<file path="config.mk">
export PLATFORM = ihp-sg13g2
export DESIGN_NAME = rom_loader
export DESIGN_NICKNAME = d
export VERILOG_FILES = /design/src/rtl/rom_loader_pkg.sv /design/src/rtl/rom_loader.sv
export SDC_FILE = /design/constraint.sdc
export NUM_CORES = 1
export LEC_CHECK = 0
export BUFFER_PORTS_ARGS = -buffer_cell sg13g2_buf_1
export CORE_MARGIN = 30
export CORE_UTILIZATION = 56
export CTS_BUF_LIST = sg13g2_buf_8 sg13g2_buf_16
export CTS_CLUSTER_SIZE = 6
export DETAILED_ROUTE_END_ITERATION = 10
export PLACE_DENSITY = 0.95
export SETUP_SLACK_MARGIN = 0.15
export SLEW_MARGIN = 20
export SYNTH_ARGS = -nofsm -noshare
export SYNTH_HDL_FRONTEND = slang
export SYNTH_SLANG_ARGS = --single-unit
</file>
<file path="constraint.sdc">
create_clock -name clk -period 6.3 [get_ports clk]
set_input_delay 1.26 -clock clk [delete_from_list [all_inputs] [get_ports clk]]
set_output_delay 1.26 -clock clk [all_outputs]
set_load 0.02 [all_outputs]
</file>
<file path="src/rtl/rom_loader_pkg.sv">
// rom_loader_pkg: shared types and constants for the boot ROM loader.
// Holds the loader state encoding, bus widths and the default load address.
package rom_loader_pkg;

  localparam int ADDR_W = 32;
  localparam int DATA_W = 8;

  // Memory byte address that receives ROM byte 0 unless overridden.
  localparam logic [ADDR_W-1:0] DEFAULT_LOAD_BASE = 32'd0;

  typedef enum logic [2:0] {
    IDLE  = 3'd0,
    FETCH = 3'd1,
    WRITE = 3'd2,
    DONE  = 3'd3,
    ERROR = 3'd4
  } state_t;

endpackage

</file>
<file path="src/rtl/rom_loader.sv">
// rom_loader: boot sequencer that copies the program ROM into main memory.
// Walks the combinational ROM one byte at a time, writes each byte through
// a valid/ready port, and keeps the CPU in reset until the byte flagged by
// rom_done has been accepted. A copy that runs MAX_BYTES bytes without
// seeing rom_done ends in a terminal error state.
// Optional build macro ROM_LOADER_CHECKSUM_EN adds a modulo-256 running sum
// of accepted bytes on the checksum output; without it checksum reads 0.
import rom_loader_pkg::*;

module rom_loader #(
  parameter logic [ADDR_W-1:0] LOAD_BASE  = DEFAULT_LOAD_BASE,
  parameter int                MAX_BYTES  = 65536,
  parameter bit                AUTO_START = 1'b1
) (
  input  logic              clk,
  input  logic              reset,
  input  logic              start,
  output logic [ADDR_W-1:0] rom_address,
  input  logic [DATA_W-1:0] rom_byte,
  input  logic              rom_done,
  output logic [ADDR_W-1:0] mem_address,
  output logic [DATA_W-1:0] mem_data,
  output logic              mem_write,
  input  logic              mem_ready,
  output logic              cpu_reset,
  output logic              load_done,
  output logic              load_error,
  output logic [ADDR_W-1:0] bytes_written,
  output logic [DATA_W-1:0] checksum
);

  localparam logic [ADDR_W-1:0] MAX_BYTES_W = ADDR_W'(MAX_BYTES);

  state_t            state_reg;
  logic [ADDR_W-1:0] offset_reg;
  logic              last_reg;
  logic [ADDR_W-1:0] mem_address_reg;
  logic [DATA_W-1:0] mem_data_reg;
  logic              mem_write_reg;
  logic              cpu_reset_reg;
  logic              load_done_reg;
  logic              load_error_reg;
  logic [ADDR_W-1:0] bytes_written_reg;
  logic              accept;

  // A write completes on any edge where the port is valid and memory is ready.
  assign accept = (state_reg == WRITE) && mem_ready;

  // Loader FSM: fetch one ROM byte, hold it on the write port until accepted,
  // then advance, finish on the flagged last byte, or stop at the byte limit.
  always_ff @(posedge clk or posedge reset) begin
    if (reset) begin
      state_reg         <= IDLE;
      offset_reg        <= '0;
      last_reg          <= 1'b0;
      mem_address_reg   <= LOAD_BASE;
      mem_data_reg      <= '0;
      mem_write_reg     <= 1'b0;
      cpu_reset_reg     <= 1'b1;
      load_done_reg     <= 1'b0;
      load_error_reg    <= 1'b0;
      bytes_written_reg <= '0;
    end else begin
      case (state_reg)
        IDLE: begin
          if (AUTO_START || start) begin
            state_reg <= FETCH;
          end
        end
        FETCH: begin
          // ROM is combinational from rom_address, so the byte is valid now.
          mem_data_reg    <= rom_byte;
          mem_address_reg <= LOAD_BASE + offset_reg;
          last_reg        <= rom_done;
          mem_write_reg   <= 1'b1;
          state_reg       <= WRITE;
        end
        WRITE: begin
          if (accept) begin
            mem_write_reg <= 1'b0;
            if (bytes_written_reg < MAX_BYTES_W) begin
              bytes_written_reg <= bytes_written_reg + 1'b1;
            end
            if (last_reg) begin
              // Release the CPU on the same edge the load is reported done.
              cpu_reset_reg <= 1'b0;
              load_done_reg <= 1'b1;
              state_reg     <= DONE;
            end else if (bytes_written_reg + 1'b1 == MAX_BYTES_W) begin
              load_error_reg <= 1'b1;
              state_reg      <= ERROR;
            end else begin
              offset_reg <= offset_reg + 1'b1;
              state_reg  <= FETCH;
            end
          end
        end
        DONE: begin
          state_reg <= DONE;
        end
        ERROR: begin
          state_reg <= ERROR;
        end
        default: begin
          state_reg <= IDLE;
        end
      endcase
    end
  end

  assign rom_address   = offset_reg;
  assign mem_address   = mem_address_reg;
  assign mem_data      = mem_data_reg;
  assign mem_write     = mem_write_reg;
  assign cpu_reset     = cpu_reset_reg;
  assign load_done     = load_done_reg;
  assign load_error    = load_error_reg;
  assign bytes_written = bytes_written_reg;

`ifdef ROM_LOADER_CHECKSUM_EN
  logic [DATA_W-1:0] checksum_reg;

  // Running sum of accepted bytes; naturally frozen once the FSM stops writing.
  always_ff @(posedge clk or posedge reset) begin
    if (reset) begin
      checksum_reg <= '0;
    end else if (accept) begin
      checksum_reg <= checksum_reg + mem_data_reg;
    end
  end

  assign checksum = checksum_reg;
`else
  assign checksum = '0;
`endif

endmodule
</file>
==> impl_results.md, run 1 <==
- Status: finished, violations left
- Failing checks: max-fanout violations
- Metal4 wire len: 191 um
- Setup Viol. Count Final: 0
- GP Congestion: 0.572
- CTS tree: built
- Worst-Skew Late Latency: 0.30 ns
- Leading cell type in the layout, fill and taps excluded: buf_1
- Share of cells above drive strength 1: 3.74%
- Worst Path Max Fanout: 8
- Placeable Area: 14900 sq um
- Yosys reg bits: 112
- CTS sink cnt: 112
- Critical path type: in2reg
- Tightest Pin Transition: 0.404 ns
- PortBufs: 119
- Fillers: 637
- Via count: 3034
- Max clock buf depth: 2
- Clk slew on worst S/H paths: 0.03 ns
- Global Route Usage Sum: 6.68%
- Hold path cells: 0
- Largest net degree at the start of global routing: 17
- Number of distinct library cells after synthesis: 26
- Non-Filler Instances: 508
- Setup crit start kind: input pin
- Reg2reg path depth: 8
- Final Hold Violating Endpoints: 0
- Min Clock Period, post-route: 2.57 ns
- Fin nets: 523
- Total power: 0.00173 W
- WL Metal2: 8840 um
- Die ar.: 33600 sq um
- Mapped Area: 8520 sq um
- Tapcells: 0
- Setup TNS Final: 0 ns
- Grt total ovfl: 0
- First-pass DRT Iterations: 4
- First-pass GRT wire length: 25000 um
- Post-route cell area: 10100 sq um
- RSZ-0062 raised after global routing: false
- Max_cap viols: 0
- Commonest non-fill, non-tap cells in the layout: buf_1 (151), dfrbpq_1 (112), mux2_1 (40)
- Final WL: 16600 um
- # rows: 32
- Io pins: 129
- Setup bufs post-CTS: 0
- Area post-placement: 9370 sq um
- Leak: 369 nW
- Post_cts resized: 0
- Critical Path End Type: flip-flop
- Syn_area_per_cell: 23.0 sq um
- WL Metal3: 7560 um
- CTS root buffer: buf_8
- Required time worst endpoint: 6.48 ns
- Max-fanout violation count: 1
- Period utilization: 40.8%
- Layout area overhead: 18.8%
- Final Max Tran Viols: 0
- Die H: 183 um
- HPWL Detailed: 13200 um
- Dpl cells: 491
- Hold Crit Class: reg2reg
- Fmax: 389 MHz
- Fin util: 68.1%
- Relative slew slack: 83.9%
- Initial DRC count: 176
- Clock Skew: 0.0120 ns
- Num CTS Buffers: 17
- Yosys warnings: 1
- Cells after Synth: 370
- Max VDD drop: 0.00174 V
- H-tree depth: 4
- Sequential share of the synthesized area: 64.4%
- Remaining DRCs: 0
- Average wire per standard cell: 32.7 um
- Post-CTS Hold Buffers: 0
- Initial Util: 57.3%
- DRT antenna net count: 0
- DR vias/cell: 5.97
- Ant. Diodes: 0
- Die X: 183 um
- P per Cell Area: 171 nW/um^2
- Critical Path AT: 2.75 ns
- Initial antenna violation count: 0
- Vias in the first global route: 3302
==> Yosys cell counts <==
cell      count  area (sq um)
o21ai_1       2          18.1
nand2_1      17           123
xor2_1       11           160
nor4_1        2          21.8
and4_1        7           102
a21oi_1       4          36.3
nand2b_1      6          54.4
or4_1         2          29.0
dfrbpq_1    112          5490
tielo         1          7.26
mux2_1       40           726
nor3_1        3          27.2
nor2_1       13          94.3
buf_8         1          23.6
buf_2         3          27.2
and2_1       10          90.7
nand4_1      29           316
buf_1        32           232
xnor2_1      37           537
inv_1         4          21.8
a21o_1        4          50.8
nor2b_1       2          18.1
nand3_1      17           154
nor4_2        2          43.5
buf_4         1          14.5
and3_1        8           102
==> worst max-delay path, stage by stage <==
cell and delay [ns]:
buf_1 0.08, nor2b_1 0.18, and3_1 0.23, buf_1 0.18, buf_1 0.20, buf_1 0.20
and4_1 0.19, nand3_1 0.10, xnor2_1 0.11
==> final cells by class <==
type	count	area [sq um]	area share (%)
Clock buffer	17	749	7.41
Inverter	4	21.8	0.215
Multi-Input combinational cell	216	2700	26.7
Sequential cell	112	5490	54.2
Tie cell	8	58.1	0.574
Timing Repair Buffer	151	1100	10.8
==> metal layers <==
layer	part of all wire, %	track usage (%)	vias to the layer above
Metal5	0	0	-
Metal4	1.2	0	0
Metal3	46	10.8	38
Metal2	53	16.5	1376
Metal1	-	-	1620
==> metrics by stage <==
| stage | hold WS, ns | setup slack, ns |
|---|---|---|
| after floorplan | 0.252 | 2.91 |
| after global placement | 0.219 | 3.52 |
| after detailed placement | 0.226 | 3.44 |
| after CTS | 0.233 | 3.76 |
| after global routing | 0.241 | 3.67 |
| final | 0.231 | 3.73 |
==> report_power, final <==
group,switching (W),internal [W]
combinational,0.0000645,0.0000374
clock,0.000192,0.000380
sequential,0.0000241,0.00103
total,0.000280,0.00144
==> path summary, 6_finish.rpt <==
| path | to | slack [ns] | start |
|---|---|---|---|
| max | rom_address[28] | 3.73 | mem_ready |
| max in group asynchronous | mem_data[2] | 4.14 | reset |
| min reg2reg | bytes_written[21] | 0.23 | bytes_written[21] |
| max reg2reg | rom_address[28] | 4.55 | state_reg[1] |
| min in group asynchronous | mem_address[30] | 1.23 | reset |
| min | bytes_written[21] | 0.23 | bytes_written[21] |
==> cell families after synthesis <==
kind of cell / Yosys count / synth area share [%]
other: 1 / 0.0852
XOR/XNOR: 48 / 8.18
flip-flops: 112 / 64.4
multiplexers: 40 / 8.52
AND/OR/NAND/NOR: 118 / 13.8
buffers and inverters: 41 / 3.75
AO/OA/AOI/OAI: 10 / 1.24
(Power assumes the default switching activity.)
==> inputs of run 2 (changes only) <==
Settings changed: CORE_UTILIZATION 56 to 53, PLACE_DENSITY 0.95 to 0.91.
Clock period 6.3 ns to 2.5 ns, I/O delays scaled along.
==> run 2 against run 1 <==
Against the previous run: the run still ends with max-fanout violations unresolved; combinational power grew to 2.5 times the previous value; core utilization shrank 3.7 points; clock-buffer cell count stayed put; critical path depth shrank 1; critical endpoint is now state_reg[0]; largest power group unchanged.
==> impl_results.md, run 2 (synthesis gave the netlist of run 1 again) <==
- RR Endpoint: state_reg[0]
- Final WL: 16900 um
- Fin util: 64.3%
- CTS root buffer: buf_8
- PortBufs: 119
- Final Max Tran Viols: 0
- Max VDD drop: 0.00502 V
- Grt total ovfl: 0
- Vias in the first global route: 3424
- Tapcells: 0
- DR vias/cell: 6.12
- Remaining DRCs: 0
- Setup Viol. Count Final: 0
- First-pass GRT wire length: 25500 um
- Reg2reg path depth: 8
- Post_cts resized: 0
- R2r startpoint: bytes_written[0]
- First-pass DRT Iterations: 4
- Max-fanout violation count: 1
- Setup crit start kind: flip-flop
- Leak: 423 nW
- CTS sink cnt: 112
- Leading cell type in the layout, fill and taps excluded: buf_1
- Average wire per standard cell: 33.2 um
- Ant. Diodes: 0
- Critical Path End Type: flip-flop
- WL Metal3: 7330 um
- H-tree depth: 4
- Worst R2R Setup Slack: 0.79 ns
- Metal4 wire len: 284 um
- Tightest Pin Transition: 0.324 ns
- Initial DRC count: 139
- Largest net degree at the start of global routing: 17
- Die H: 187 um
- P per Cell Area: 428 nW/um^2
- Setup bufs post-CTS: 0
- Via count: 3116
- Total power: 0.00434 W
- RSZ-0062 raised after global routing: false
- # rows: 33
- Share of cells above drive strength 1: 4.13%
- DRT antenna net count: 0
- CTS tree: built
- Commonest non-fill, non-tap cells in the layout: buf_1 (151), dfrbpq_1 (112), mux2_1 (40)
- Hold Crit Class: reg2reg
- Layout area overhead: 18.9%
- Critical path type: reg2reg
- Die ar.: 34900 sq um
- Fmax: 585 MHz
- Required time worst endpoint: 2.66 ns
- Io pins: 129
- Final Hold Violating Endpoints: 0
- Min Clock Period, post-route: 1.71 ns
- Initial antenna violation count: 0
- Period utilization: 68.3%
- Worst setup startpoint: bytes_written[0]
- Clk slew on worst S/H paths: 0.03 ns
- Die X: 187 um
- Fillers: 713
- Num CTS Buffers: 17
- HPWL Detailed: 13500 um
- Placeable Area: 15700 sq um
- Global Route Usage Sum: 6.59%
- Multi-input combinational cell area: 2700 sq um
- Relative slew slack: 87.1%
- WL Metal2: 9270 um
- Setup TNS Final: 0 ns
- GP Congestion: 0.588
- Clock Skew: 0.0120 ns
- Failing checks: max-fanout violations
- Worst Path Max Fanout: 8
- Max clock buf depth: 2
- Fin nets: 524
- Register area: 5490 sq um
- Worst-Skew Late Latency: 0.30 ns
- Status: finished, violations left
- Post-CTS Hold Buffers: 0
- Initial Util: 54.1%
- Critical Path AT: 1.87 ns
- Crit path to: state_reg[0]
- Max_cap viols: 0
- Fin Hold WS: 0.232 ns
-- run 2: how the worst min path moves through the flow --
| stage | startpoint | end | slack, ns | cells after the start |
|---|---|---|---|---|
| 5_1_grt | bytes_written[25] | bytes_written[25] | 0.24 | 0 |
| 4_1_cts | bytes_written[21] | bytes_written[21] | 0.23 | 0 |
| 3_3_place_gp | bytes_written[21] | bytes_written[21] | 0.22 | 0 |
| 2_1_floorplan | state_reg[0] | state_reg[2] | 0.25 | 1 |
| 6_report | bytes_written[21] | bytes_written[21] | 0.23 | 0 |
| 3_5_place_dp | bytes_written[21] | bytes_written[21] | 0.22 | 0 |
-- run 2: stage by stage --
stage	area (sq um)	worst slack [ns]	instances
6_report	10100	0.792	509
2_1_floorplan	8570	0.811	377
3_5_place_dp	9380	0.591	492
4_1_cts	10100	0.802	509
5_1_grt	10100	0.669	509
3_3_place_gp	9380	0.640	492
-- run 2: per-layer routing --
layer / share of wire (%) / track usage, % / up-vias
Metal1: - / - / 1627
Metal2: 55 / 17.3 / 1434
Metal3: 43 / 9.94 / 55
Metal4: 1.7 / 0 / 0
Metal5: 0 / 0 / -
-- run 2: area by class of cell --
class,instances,area share [%]
Clock buffer,17,7.40
Sequential cell,112,54.2
Multi-Input combinational cell,216,26.7
Timing Repair Buffer,152,10.9
Tie cell,8,0.573
Inverter,4,0.233
-- run 2: where the power goes --
part / switching, W / internal [W]
registers: 0.0000571 / 0.00259
logic: 0.000161 / 0.0000943
clock network: 0.000479 / 0.000957
total: 0.000697 / 0.00364
-- run 2: critical path, cell delays in order (launching register included) --
cell      delay (ns)
dfrbpq_1        0.23
nand3_1         0.15
or4_1           0.25
or4_1           0.23
a21o_1          0.20
buf_1           0.16
buf_1           0.17
o21ai_1         0.12
a21oi_1         0.08
